[src/rtl/axi_lite_slave_regs_if.sv]
// AXI4-Lite bus bundle for the register-file slave.
// Carries the AW/W/B write channels and the AR/R read channels;
// clock and reset are kept as plain ports on the modules.
interface axi_lite_slave_regs_if #(
    parameter int ADDR_WIDTH = 5,
    parameter int DATA_WIDTH = 32
);
    logic [ADDR_WIDTH-1:0] S_AWADDR;
    logic                  S_AWVALID;
    logic                  S_AWREADY;
    logic [DATA_WIDTH-1:0] S_WDATA;
    logic                  S_WVALID;
    logic                  S_WREADY;
    logic                  S_BVALID;
    logic                  S_BREADY;
    logic                  S_BRESP;
    logic [ADDR_WIDTH-1:0] S_ARADDR;
    logic                  S_ARVALID;
    logic                  S_ARREADY;
    logic [DATA_WIDTH-1:0] S_RDATA;
    logic                  S_RVALID;
    logic                  S_RREADY;
    logic                  S_RRESP;

    modport slave (
        input  S_AWADDR, S_AWVALID, S_WDATA, S_WVALID, S_BREADY,
        input  S_ARADDR, S_ARVALID, S_RREADY,
        output S_AWREADY, S_WREADY, S_BVALID, S_BRESP,
        output S_ARREADY, S_RDATA, S_RVALID, S_RRESP
    );

    modport master (
        output S_AWADDR, S_AWVALID, S_WDATA, S_WVALID, S_BREADY,
        output S_ARADDR, S_ARVALID, S_RREADY,
        input  S_AWREADY, S_WREADY, S_BVALID, S_BRESP,
        input  S_ARREADY, S_RDATA, S_RVALID, S_RRESP
    );
endinterface

[src/rtl/axi_lite_slave_regs.sv]
// AXI4-Lite slave register file: six read/write words, a read-only
// count of successful writes (word 6) and a read-only ID (word 7).
// Write and read paths are independent FSMs with registered outputs.
module axi_lite_slave_regs #(
    parameter int ADDR_WIDTH = 5,
    parameter int DATA_WIDTH = 32,
    parameter logic [DATA_WIDTH-1:0] ID_VALUE = 32'hA11E_0001
) (
    input logic ACLK,
    input logic ARESETN,
    axi_lite_slave_regs_if.slave s_axi
);

    typedef enum logic {W_ACCEPT, W_RESP} w_state_t;
    typedef enum logic {R_ACCEPT, R_DATA} r_state_t;

    w_state_t w_state, w_state_next;
    r_state_t r_state, r_state_next;

    logic                  aw_ready, aw_ready_next;
    logic                  w_ready, w_ready_next;
    logic                  aw_held, aw_held_next;
    logic                  w_held, w_held_next;
    logic [ADDR_WIDTH-1:0] aw_addr, aw_addr_next;
    logic [DATA_WIDTH-1:0] w_data, w_data_next;
    logic                  bvalid, bvalid_next;
    logic                  bresp, bresp_next;
    logic                  commit;
    logic                  commit_err;

    logic                  ar_ready, ar_ready_next;
    logic                  rvalid, rvalid_next;
    logic                  rresp, rresp_next;
    logic [DATA_WIDTH-1:0] rdata, rdata_next;
    logic [DATA_WIDTH-1:0] rd_word;
    logic                  rd_misaligned;

    logic [DATA_WIDTH-1:0] rw_regs [0:5];
    logic [DATA_WIDTH-1:0] wcount;

    // Misaligned addresses and the read-only words 6/7 reject the write.
    assign commit_err = (aw_addr[1:0] != 2'b00) || (aw_addr[4:3] == 2'b11);
    assign rd_misaligned = (s_axi.S_ARADDR[1:0] != 2'b00);

    // Write path: collect AW and W into holding registers, commit once both are held, then respond.
    always_comb begin
        w_state_next = w_state;
        aw_ready_next = aw_ready;
        w_ready_next = w_ready;
        aw_held_next = aw_held;
        w_held_next = w_held;
        aw_addr_next = aw_addr;
        w_data_next = w_data;
        bvalid_next = bvalid;
        bresp_next = bresp;
        commit = 1'b0;
        case (w_state)
            W_ACCEPT: begin
                if (aw_held && w_held) begin
                    commit = 1'b1;
                    aw_held_next = 1'b0;
                    w_held_next = 1'b0;
                    aw_ready_next = 1'b0;
                    w_ready_next = 1'b0;
                    bvalid_next = 1'b1;
                    bresp_next = commit_err;
                    w_state_next = W_RESP;
                end else begin
                    if (s_axi.S_AWVALID && aw_ready) begin
                        aw_held_next = 1'b1;
                        aw_addr_next = s_axi.S_AWADDR;
                    end
                    if (s_axi.S_WVALID && w_ready) begin
                        w_held_next = 1'b1;
                        w_data_next = s_axi.S_WDATA;
                    end
                    aw_ready_next = !aw_held_next;
                    w_ready_next = !w_held_next;
                end
            end
            W_RESP: begin
                if (s_axi.S_BREADY) begin
                    bvalid_next = 1'b0;
                    bresp_next = 1'b0;
                    aw_ready_next = 1'b1;
                    w_ready_next = 1'b1;
                    w_state_next = W_ACCEPT;
                end
            end
            default: w_state_next = W_ACCEPT;
        endcase
    end

    // Write path state and registered outputs; reset drops any half-collected transaction.
    always_ff @(posedge ACLK or negedge ARESETN) begin
        if (!ARESETN) begin
            w_state <= W_ACCEPT;
            aw_ready <= 1'b0;
            w_ready <= 1'b0;
            aw_held <= 1'b0;
            w_held <= 1'b0;
            aw_addr <= '0;
            w_data <= '0;
            bvalid <= 1'b0;
            bresp <= 1'b0;
        end else begin
            w_state <= w_state_next;
            aw_ready <= aw_ready_next;
            w_ready <= w_ready_next;
            aw_held <= aw_held_next;
            w_held <= w_held_next;
            aw_addr <= aw_addr_next;
            w_data <= w_data_next;
            bvalid <= bvalid_next;
            bresp <= bresp_next;
        end
    end

    // Register storage and write counter, updated only by an accepted commit.
    always_ff @(posedge ACLK or negedge ARESETN) begin
        if (!ARESETN) begin
            for (int i = 0; i < 6; i++) begin
                rw_regs[i] <= '0;
            end
            wcount <= '0;
        end else if (commit && !commit_err) begin
            for (int i = 0; i < 6; i++) begin
                if (aw_addr[4:2] == 3'(i)) begin
                    rw_regs[i] <= w_data;
                end
            end
            wcount <= wcount + DATA_WIDTH'(1);
        end
    end

    // Read mux: selects the word addressed by the incoming AR channel.
    always_comb begin
        rd_word = '0;
        case (s_axi.S_ARADDR[4:2])
            3'd0: rd_word = rw_regs[0];
            3'd1: rd_word = rw_regs[1];
            3'd2: rd_word = rw_regs[2];
            3'd3: rd_word = rw_regs[3];
            3'd4: rd_word = rw_regs[4];
            3'd5: rd_word = rw_regs[5];
            3'd6: rd_word = wcount;
            3'd7: rd_word = ID_VALUE;
            default: rd_word = '0;
        endcase
    end

    // Read path: capture the selected word on the AR handshake and hold it until RREADY.
    always_comb begin
        r_state_next = r_state;
        ar_ready_next = ar_ready;
        rvalid_next = rvalid;
        rdata_next = rdata;
        rresp_next = rresp;
        case (r_state)
            R_ACCEPT: begin
                ar_ready_next = 1'b1;
                if (s_axi.S_ARVALID && ar_ready) begin
                    ar_ready_next = 1'b0;
                    rvalid_next = 1'b1;
                    rdata_next = rd_misaligned ? '0 : rd_word;
                    rresp_next = rd_misaligned;
                    r_state_next = R_DATA;
                end
            end
            R_DATA: begin
                if (s_axi.S_RREADY) begin
                    rvalid_next = 1'b0;
                    ar_ready_next = 1'b1;
                    r_state_next = R_ACCEPT;
                end
            end
            default: r_state_next = R_ACCEPT;
        endcase
    end

    // Read path state and registered outputs.
    always_ff @(posedge ACLK or negedge ARESETN) begin
        if (!ARESETN) begin
            r_state <= R_ACCEPT;
            ar_ready <= 1'b0;
            rvalid <= 1'b0;
            rdata <= '0;
            rresp <= 1'b0;
        end else begin
            r_state <= r_state_next;
            ar_ready <= ar_ready_next;
            rvalid <= rvalid_next;
            rdata <= rdata_next;
            rresp <= rresp_next;
        end
    end

    assign s_axi.S_AWREADY = aw_ready;
    assign s_axi.S_WREADY = w_ready;
    assign s_axi.S_BVALID = bvalid;
    assign s_axi.S_BRESP = bresp;
    assign s_axi.S_ARREADY = ar_ready;
    assign s_axi.S_RVALID = rvalid;
    assign s_axi.S_RDATA = rdata;
    assign s_axi.S_RRESP = rresp;

endmodule

[src/flat_wrapper.sv]
// flat-port wrapper written by rule: the top's interface ports become plain ports
module axi_lite_slave_regs_flat 
#(
    parameter int ADDR_WIDTH = 5,
    parameter int DATA_WIDTH = 32,
    parameter logic [DATA_WIDTH-1:0] ID_VALUE = 32'hA11E_0001
)
  (ACLK, ARESETN, s_axi_S_AWADDR, s_axi_S_AWVALID, s_axi_S_WDATA, s_axi_S_WVALID, s_axi_S_BREADY, s_axi_S_ARADDR, s_axi_S_ARVALID, s_axi_S_RREADY, s_axi_S_AWREADY, s_axi_S_WREADY, s_axi_S_BVALID, s_axi_S_BRESP, s_axi_S_ARREADY, s_axi_S_RDATA, s_axi_S_RVALID, s_axi_S_RRESP);
  axi_lite_slave_regs_if #(.ADDR_WIDTH(ADDR_WIDTH), .DATA_WIDTH(DATA_WIDTH)) s_axi_i ();
  input logic ACLK;
  input logic ARESETN;
  input wire logic [$bits(s_axi_i.S_AWADDR)-1:0] s_axi_S_AWADDR;
  input wire logic [$bits(s_axi_i.S_AWVALID)-1:0] s_axi_S_AWVALID;
  input wire logic [$bits(s_axi_i.S_WDATA)-1:0] s_axi_S_WDATA;
  input wire logic [$bits(s_axi_i.S_WVALID)-1:0] s_axi_S_WVALID;
  input wire logic [$bits(s_axi_i.S_BREADY)-1:0] s_axi_S_BREADY;
  input wire logic [$bits(s_axi_i.S_ARADDR)-1:0] s_axi_S_ARADDR;
  input wire logic [$bits(s_axi_i.S_ARVALID)-1:0] s_axi_S_ARVALID;
  input wire logic [$bits(s_axi_i.S_RREADY)-1:0] s_axi_S_RREADY;
  output wire logic [$bits(s_axi_i.S_AWREADY)-1:0] s_axi_S_AWREADY;
  output wire logic [$bits(s_axi_i.S_WREADY)-1:0] s_axi_S_WREADY;
  output wire logic [$bits(s_axi_i.S_BVALID)-1:0] s_axi_S_BVALID;
  output wire logic [$bits(s_axi_i.S_BRESP)-1:0] s_axi_S_BRESP;
  output wire logic [$bits(s_axi_i.S_ARREADY)-1:0] s_axi_S_ARREADY;
  output wire logic [$bits(s_axi_i.S_RDATA)-1:0] s_axi_S_RDATA;
  output wire logic [$bits(s_axi_i.S_RVALID)-1:0] s_axi_S_RVALID;
  output wire logic [$bits(s_axi_i.S_RRESP)-1:0] s_axi_S_RRESP;
  assign s_axi_i.S_AWADDR = s_axi_S_AWADDR;
  assign s_axi_i.S_AWVALID = s_axi_S_AWVALID;
  assign s_axi_i.S_WDATA = s_axi_S_WDATA;
  assign s_axi_i.S_WVALID = s_axi_S_WVALID;
  assign s_axi_i.S_BREADY = s_axi_S_BREADY;
  assign s_axi_i.S_ARADDR = s_axi_S_ARADDR;
  assign s_axi_i.S_ARVALID = s_axi_S_ARVALID;
  assign s_axi_i.S_RREADY = s_axi_S_RREADY;
  assign s_axi_S_AWREADY = s_axi_i.S_AWREADY;
  assign s_axi_S_WREADY = s_axi_i.S_WREADY;
  assign s_axi_S_BVALID = s_axi_i.S_BVALID;
  assign s_axi_S_BRESP = s_axi_i.S_BRESP;
  assign s_axi_S_ARREADY = s_axi_i.S_ARREADY;
  assign s_axi_S_RDATA = s_axi_i.S_RDATA;
  assign s_axi_S_RVALID = s_axi_i.S_RVALID;
  assign s_axi_S_RRESP = s_axi_i.S_RRESP;
  axi_lite_slave_regs #(.ADDR_WIDTH(ADDR_WIDTH), .DATA_WIDTH(DATA_WIDTH), .ID_VALUE(ID_VALUE)) u_core (.ACLK(ACLK), .ARESETN(ARESETN), .s_axi(s_axi_i));
endmodule
[config.mk]
export PLATFORM = ihp-sg13g2
export DESIGN_NAME = axi_lite_slave_regs_flat
export DESIGN_NICKNAME = d
export VERILOG_FILES = /design/src/rtl/axi_lite_slave_regs_if.sv /design/src/rtl/axi_lite_slave_regs.sv /design/src/flat_wrapper.sv
export SDC_FILE = /design/constraint.sdc
export NUM_CORES = 1
export LEC_CHECK = 0
export BUFFER_PORTS_ARGS = -buffer_cell sg13g2_buf_1
export CORE_MARGIN = 20
export CORE_UTILIZATION = 30
export CTS_BUF_LIST = sg13g2_buf_8
export CTS_CLUSTER_SIZE = 5
export DETAILED_ROUTE_END_ITERATION = 10
export PLACE_DENSITY = 0.45
export SLEW_MARGIN = 20
export SYNTH_ARGS = -nofsm -noshare
export SYNTH_HDL_FRONTEND = slang
export SYNTH_SLANG_ARGS = --single-unit
[constraint.sdc]
create_clock -name ACLK -period 1.5 [get_ports ACLK]
set_clock_uncertainty 0.15 [all_clocks]
set_input_delay 0.225 -clock ACLK [delete_from_list [all_inputs] [get_ports ACLK]]
set_output_delay 0.225 -clock ACLK [all_outputs]
set_load 0.01 [all_outputs]
==> results of run 1 <==
[routing by layer]
metal | GRT usage (%) | up-vias
Metal4 | 0 | 0
Metal3 | 12.0 | 35
Metal1 | - | 4766
Metal2 | 15.4 | 4322
Metal5 | 0 | -
[worst max-delay path: cells and delay by family (launching register included)]
family | cells | cell delay, ps
and+or+nand+nor | 3 | 430
muxes | 1 | 150
DFF | 1 | 180
buffers and inverters | 3 | 400
[power groups by stage]
stage          registers [mW]  clock network [mW]  logic (mW)
5_1_grt                  15.7                6.77        3.72
3_5_place_dp             15.6                   0        3.33
4_1_cts                  15.5                6.44        3.41
3_3_place_gp             15.6                   0        3.30
2_1_floorplan            14.8                   0        2.69
6_report                 15.4                6.34        3.35
[synthesized netlist by cell type (4+ instances only)]
master      n  area [µm²]
nand4_1    10         109
nor2_1     39         283
inv_1      35         191
a21oi_1    14         127
a21o_1      4        50.8
a221oi_1    9         131
xnor2_1    24         348
nor3_1     12         109
nand2_1    52         377
dfrbpq_1  304       14900
nor2b_1     6        54.4
o21ai_1    51         463
and2_1     15         136
buf_2      22         200
buf_4       6        87.1
buf_8       9         212
buf_1      74         537
mux4_1     12         457
a22oi_1    63         683
nand3_1    18         163
mux2_1    271        4920
and4_1      6        87.1
xor2_1      8         116
[sequential cells by signal, indices dropped and copies added, names as in the netlist, 5 cells and up]
name / cells
u_core.aw_addr: 5
u_core.wcount: 32
u_core.rw_regs: 192
u_core.s_axi.S_RDATA: 32
u_core.w_data: 32
[logic make-up after synthesis]
group	synth area share (%)
mux	21.6
flops	59.7
simple gates	6.12
buf+inv	4.92
xor+xnor	1.86
compound gates	5.83
[stage by stage]
stage	instance area [µm²]	utilization, %	setup TNS (ps)
after floorplan	24900	-	-336
after global placement	27200	33.3	-1240
after detailed placement	27200	33.3	-1330
after CTS	29800	36.5	0
after global routing	29900	36.6	-421
final	29900	36.6	0
[cell type report]
type / count / share of cell area (%)
flip-flops and latches: 304 / 49.8
multi-input cells: 631 / 29.6
repair buffers: 371 / 13.5
clock buffers: 81 / 6.39
inverters: 35 / 0.638
clock inverters: 1 / 0.0182
[worst paths after layout]
path	from	slack, ps	cells past startpoint	to
min reg2reg	u_core.s_axi.S_RDATA[18]$_DFFE_PN0P_	130	2	u_core.s_axi.S_RDATA[18]$_DFFE_PN0P_
min in group ACLK	s_axi_S_ARADDR[0]	120	4	u_core.s_axi.S_RRESP$_DFFE_PN0P_
max reg2reg	u_core.w_held$_DFFE_PN0N_	50	7	u_core.rw_regs[80]$_DFFE_PN0P_
max	u_core.w_held$_DFFE_PN0N_	50	7	u_core.rw_regs[80]$_DFFE_PN0P_
min	ARESETN	110	3	u_core.rw_regs[9]$_DFFE_PN0P_
max in group asynchronous	ARESETN	640	4	u_core.s_axi.S_RDATA[8]$_DFFE_PN0P_
[repair_timing]
item / in CTS / in global routing
resized for setup: 1 / 12
endpoints found under the hold margin: 47 / 0
cloned: 0 / 0
setup endpoints to repair: 40 / 84
hold buffers: 41 / 0
setup buffers: 1 / 2
pin swaps: 1 / 3
==> results_dict.tcl, run 1 <==
set metrics [dict create \
    grt_pass1_vias 10400 \
    relSlewSlack_pct 87.4 \
    regArea_um2 14900 \
    pwr-share-clk_pct 25.2 \
    synth_nets 1130 \
    place.gp.congestion 0.485 \
    layout_setup_ws_ps 51.2 \
    setup_viol 0 \
    clk_path_buf_depth 3 \
    metal3WireLength_um 26700 \
    cts_tree "built" \
    avgSynthCellArea_um2 23.1 \
    fanout_violations 1 \
    hold_violations 0 \
    rsz0062_at_grt "true" \
    violations "fanout limit" \
    final_cell_mix "304 x dfrbpq_1, 271 x mux2_1, 212 x buf_1" \
    critPathKind "reg -> reg" \
    drt_iter0_drc 337 \
    wl_per_cell_um 38.6 \
    netSwitchingPower_mw 4.96 \
    synthFlopType "dfrbpq_1" \
    netlist_instances 1081 \
    metal4_length_um 422 \
    p_int_mw 20.1 \
    cp_common_cell "buf_4" \
    tightest_slew_ps 316 \
    clkTransAtPathRegs_ps 30 \
    cp_slowest_stage_delay_ps 190 \
    yosysWarnings 1 \
    die_area_um2 108000 \
    finalMaxSlewViolations 0 \
    firstDrtPassIters 4 \
    syn-cell-area_um2 24900 \
    fillers 4992 \
    p_per_area_nw_per_um2 840 \
    num_io_pins 88 \
    final_net_count 1470 \
    wirelength_um 55000 \
    power_leakage_nw 3440 \
    cp-end-kind "flip-flop" \
    crit_fanout 8 \
    die_x_um 328 \
    status "complete, but fails checks" \
    min_period_over_period_pct 96.6 \
    grt_util_all_layers_pct 6.77 \
    core_um2 81600 \
    h-tree-depth 4 \
    syn2layout_area_growth_pct 19.8 \
    instances_no_fill 1423 \
    placementRows 75 \
    pwr-share-seq_pct 61.4 \
    clk_latency_ps 340 \
    pwr-share-comb_pct 13.4 \
    startpoint_type "flip-flop" \
    numCtsBuffers 78 \
    fmax_mhz 690 \
    dp_slack_ps -194 \
    drive_gt1_share_pct 14.5 \
    path_cells "nand3b_1 -> buf_4 -> nor3_2 -> nand4_1 -> buf_8 -> buf_4 -> mux2_1" \
    antenna_found_initial 0 \
    required_ps 1560 \
    drc_errors 0 \
    multiInputGateArea_um2 8850 \
    numClockSinks 304 \
    viasPerCell 6.41 \
    synth-seq-cells 304 \
    final_antenna_net_count 0 \
    max_cap_viol_count 0 \
    grt_max_degree 17 \
    dp_hpwl_um 41700 \
    ys_seq_area_share_pct 59.7 \
    num_vias 9123 \
    layout_commonest_cell "dfrbpq_1" \
    period_minus_slack_ps 1450 \
    maxUsedRoutingLayer "Metal4" \
    root_buffer "buf_8" \
    diodes 0 \
    crit_slowest_cell "nand4_1" \
    port_buffers 87 \
    wl_metal2_um 27800 \
    grt_pass1_wl_um 81900 \
    grt_overflow 0 \
    ir_drop_v 0.0137 \
    switching_share_pct 19.7 \
    total_power_mw 25.1 \
    dp.cells 1297 \
    fp.dieH_um 328 \
    worst_hold_path_type "in -> async" \
    initial_core_util_pct 30.5 \
    hold_ws_ps 114 \
    synth_cell_types 31 \
    taps 0 \
    cp.arrival_ps 1510 \
]
Note: power is estimated with default switching activity, not from simulation.
==> run 2: changes to the inputs <==
Settings changed: ABC_AREA from default to 1.
==> results_dict.tcl, run 2 <==
set metrics [dict create \
    drive_gt1_share_pct 14.1 \
    switching_share_pct 21.0 \
    use_metal3_pct 12.2 \
    numCtsBuffers 78 \
    pwr-share-seq_pct 60.8 \
    r2r-start "u_core.w_state$_DFF_PN0_" \
    cts_tree "built" \
    design_area_um2 29800 \
    drt_iter0_drc 386 \
    cp-end-kind "flip-flop" \
    metal4_usage_pct 0.0501 \
    pwr-share-clk_pct 25.2 \
    synth_nets 1375 \
    worst_hold_path_type "in -> reg" \
    final_antenna_net_count 0 \
    firstDrtPassIters 5 \
    grt_util_all_layers_pct 6.78 \
    synthFlopType "dfrbpq_1" \
    diodes 0 \
    die_area_um2 102000 \
    synth_top_cell_area_share_pct 63.5 \
    hold_path_end "u_core.s_axi.S_RRESP$_DFFE_PN0P_" \
    ys_seq_area_share_pct 63.5 \
    layout_setup_ws_ps -186 \
    hp-start "s_axi_S_ARADDR[1]" \
    core_um2 77000 \
    period_minus_slack_ps 1690 \
    power_leakage_nw 3130 \
    fmax_mhz 593 \
    dp_slack_ps -212 \
    registers.top_by_ff_count "u_core.rw_regs" \
    port_buffers 87 \
    taps 0 \
    crit_fanout 4 \
    relSlewSlack_pct 89.6 \
    root_buffer "buf_8" \
    hold_violations 0 \
    drc_errors 0 \
    ys_top_cells_by_count "304 x dfrbpq_1, 302 x nand2_1, 245 x o21ai_1" \
    netlist_instances 1326 \
    cp.arrival_ps 1760 \
    min_path_cells 4 \
    wl_per_cell_um 30.0 \
    rsz0062_at_grt "true" \
    grt_max_degree 17 \
    largest_register_ffs 192 \
    cp_slowest_stage_delay_ps 200 \
    dp_hpwl_um 39200 \
    final_cell_mix "303 x dfrbpq_1, 298 x nand2_1, 249 x buf_1" \
    violations "fanout limit, setup timing" \
    min_period_over_period_pct 112 \
    ir_drop_v 0.0291 \
    yosysWarnings 1 \
    fp.dieH_um 320 \
    p_int_mw 19.9 \
    grt_overflow 0 \
    die_x_um 320 \
    pwr-share-comb_pct 14.0 \
    layout_commonest_cell "dfrbpq_1" \
    required_ps 1580 \
    reg2regPathDepth 12 \
    grtUsagemetal2_pct 15.1 \
    total_power_mw 25.2 \
    numClockSinks 304 \
    yosys.area.top_type "dfrbpq_1" \
    num_vias 10500 \
    fanout_violations 1 \
    gr-max-usage-layer "Metal2" \
    crit_slowest_cell "dfrbpq_2" \
    setup_viol 19 \
    wl_metal2_um 26500 \
    max_cap_viol_count 0 \
    h-tree-depth 4 \
    place.gp.congestion 0.494 \
    syn-cell-area_um2 23400 \
    antenna_found_initial 0 \
    initial_core_util_pct 30.5 \
    final_net_count 1802 \
    placementRows 73 \
    tightest_slew_ps 262 \
    viasPerCell 6.00 \
    reg2reg_slack_ps -190 \
    path_cells "inv_8 -> nand3_1 -> nor3_2 -> nand4_1 -> nor3_2 -> nand4_1 -> nor3_2 -> buf_8 -> inv_8 -> nor3_2 -> buf_2 -> nor2_2" \
    synth-seq-cells 304 \
    fillers 4801 \
    synthTopCellsByArea "dfrbpq_1 64%, o21ai_1 9.5%, nand2_1 9.4%" \
    clk_path_buf_depth 3 \
    tns_ps -1730 \
    startpoint_type "flip-flop" \
    status "complete, but fails checks" \
    syn2layout_area_growth_pct 27.3 \
    cp_common_cell "nor3_2" \
    r2r_end "u_core.wcount[24]$_DFFE_PN0P_" \
    p_per_area_nw_per_um2 845 \
    critPathKind "reg -> reg" \
    netSwitchingPower_mw 5.30 \
    num_io_pins 88 \
    synth_cell_types 28 \
    clk_latency_ps 340 \
    grt_pass1_wl_um 80300 \
    finalMaxSlewViolations 0 \
    wirelength_um 52800 \
    clkTransAtPathRegs_ps 30 \
    synth_most_common_cell "dfrbpq_1" \
    metal3WireLength_um 25900 \
    grt_pass1_vias 11400 \
    avgSynthCellArea_um2 17.7 \
    metal4_length_um 370 \
    place_area_um2 26300 \
]
[run 2: cell type report]
| class | instances | area (µm²) | area share (%) |
|---|---|---|---|
| Timing Repair Buffer | 427 | 5000 | 16.7 |
| Sequential cell | 304 | 14900 | 49.9 |
| Clock inverter | 4 | 21.8 | 0.0730 |
| Clock buffer | 81 | 1910 | 6.40 |
| Multi-Input combinational cell | 839 | 7430 | 24.9 |
| Inverter | 103 | 590 | 1.98 |
[run 2: power groups by stage]
stage                     clock, mW  combinational [mW]  sequential [mW]
after floorplan                   0                2.02             15.3
after global placement            0                3.39             15.4
after detailed placement          0                3.43             15.4
after CTS                      6.45                3.62             15.3
after global routing           6.81                4.06             15.5
final                          6.36                3.54             15.3
[run 2: how the worst max path moves through the flow]
stage,to,from,cells past startpoint,slack (ps)
5_1_grt,u_core.wcount[22]$_DFFE_PN0P_,u_core.w_state$_DFF_PN0_,12,-320
6_report,u_core.wcount[24]$_DFFE_PN0P_,u_core.w_state$_DFF_PN0_,12,-190
3_5_place_dp,u_core.wcount[24]$_DFFE_PN0P_,u_core.w_state$_DFF_PN0_,12,-210
3_3_place_gp,u_core.wcount[24]$_DFFE_PN0P_,u_core.w_state$_DFF_PN0_,12,-170
4_1_cts,u_core.wcount[24]$_DFFE_PN0P_,u_core.w_state$_DFF_PN0_,12,-200
2_1_floorplan,u_core.wcount[25]$_DFFE_PN0P_,u_core.w_state$_DFF_PN0_,12,-290
[run 2: what timing repair did]
item,in CTS,in global routing
pin swaps,5,4
endpoints found under the hold margin,47,0
endpoints found under the setup margin,132,215
setup buffers,35,8
hold buffers,41,0
gates resized for setup,83,10
[run 2: layer usage]
layer / vias up / share of wire (%)
Metal5: - / 0
Metal4: 0 / 0.70
Metal3: 87 / 49
Metal2: 4877 / 50
Metal1: 5585 / -
[run 2: critical path, delay by kind of cell, from the launching register on]
kind                   cells  cell delay, ps
and+or+nand+nor            8             960
buffers and inverters      4             270
DFF                        1             200
[run 2: logic make-up (layout without fill, tap and decap cells)]
kind of cell	after synthesis	count (layout)	share of synthesized area (%)
XOR/XNOR	20	20	1.24
AND/OR/NAND/NOR	443	443	14.8
multiplexers	3	3	0.232
AO/OA/AOI/OAI	373	373	15.1
flip-flops	304	304	63.5
buffers and inverters	183	615	5.04
[run 2: per-stage QoR]
| step | hold slack (ps) | std cells | util (%) |
|---|---|---|---|
| floorplan | 110 | 1326 | - |
| global placement | 120 | 1611 | 34.2 |
| detailed placement | 129 | 1613 | 34.2 |
| CTS | 6.84 | 1763 | 38.7 |
| global route | 5.84 | 1758 | 38.8 |
| finish | 34.3 | 1758 | 38.8 |
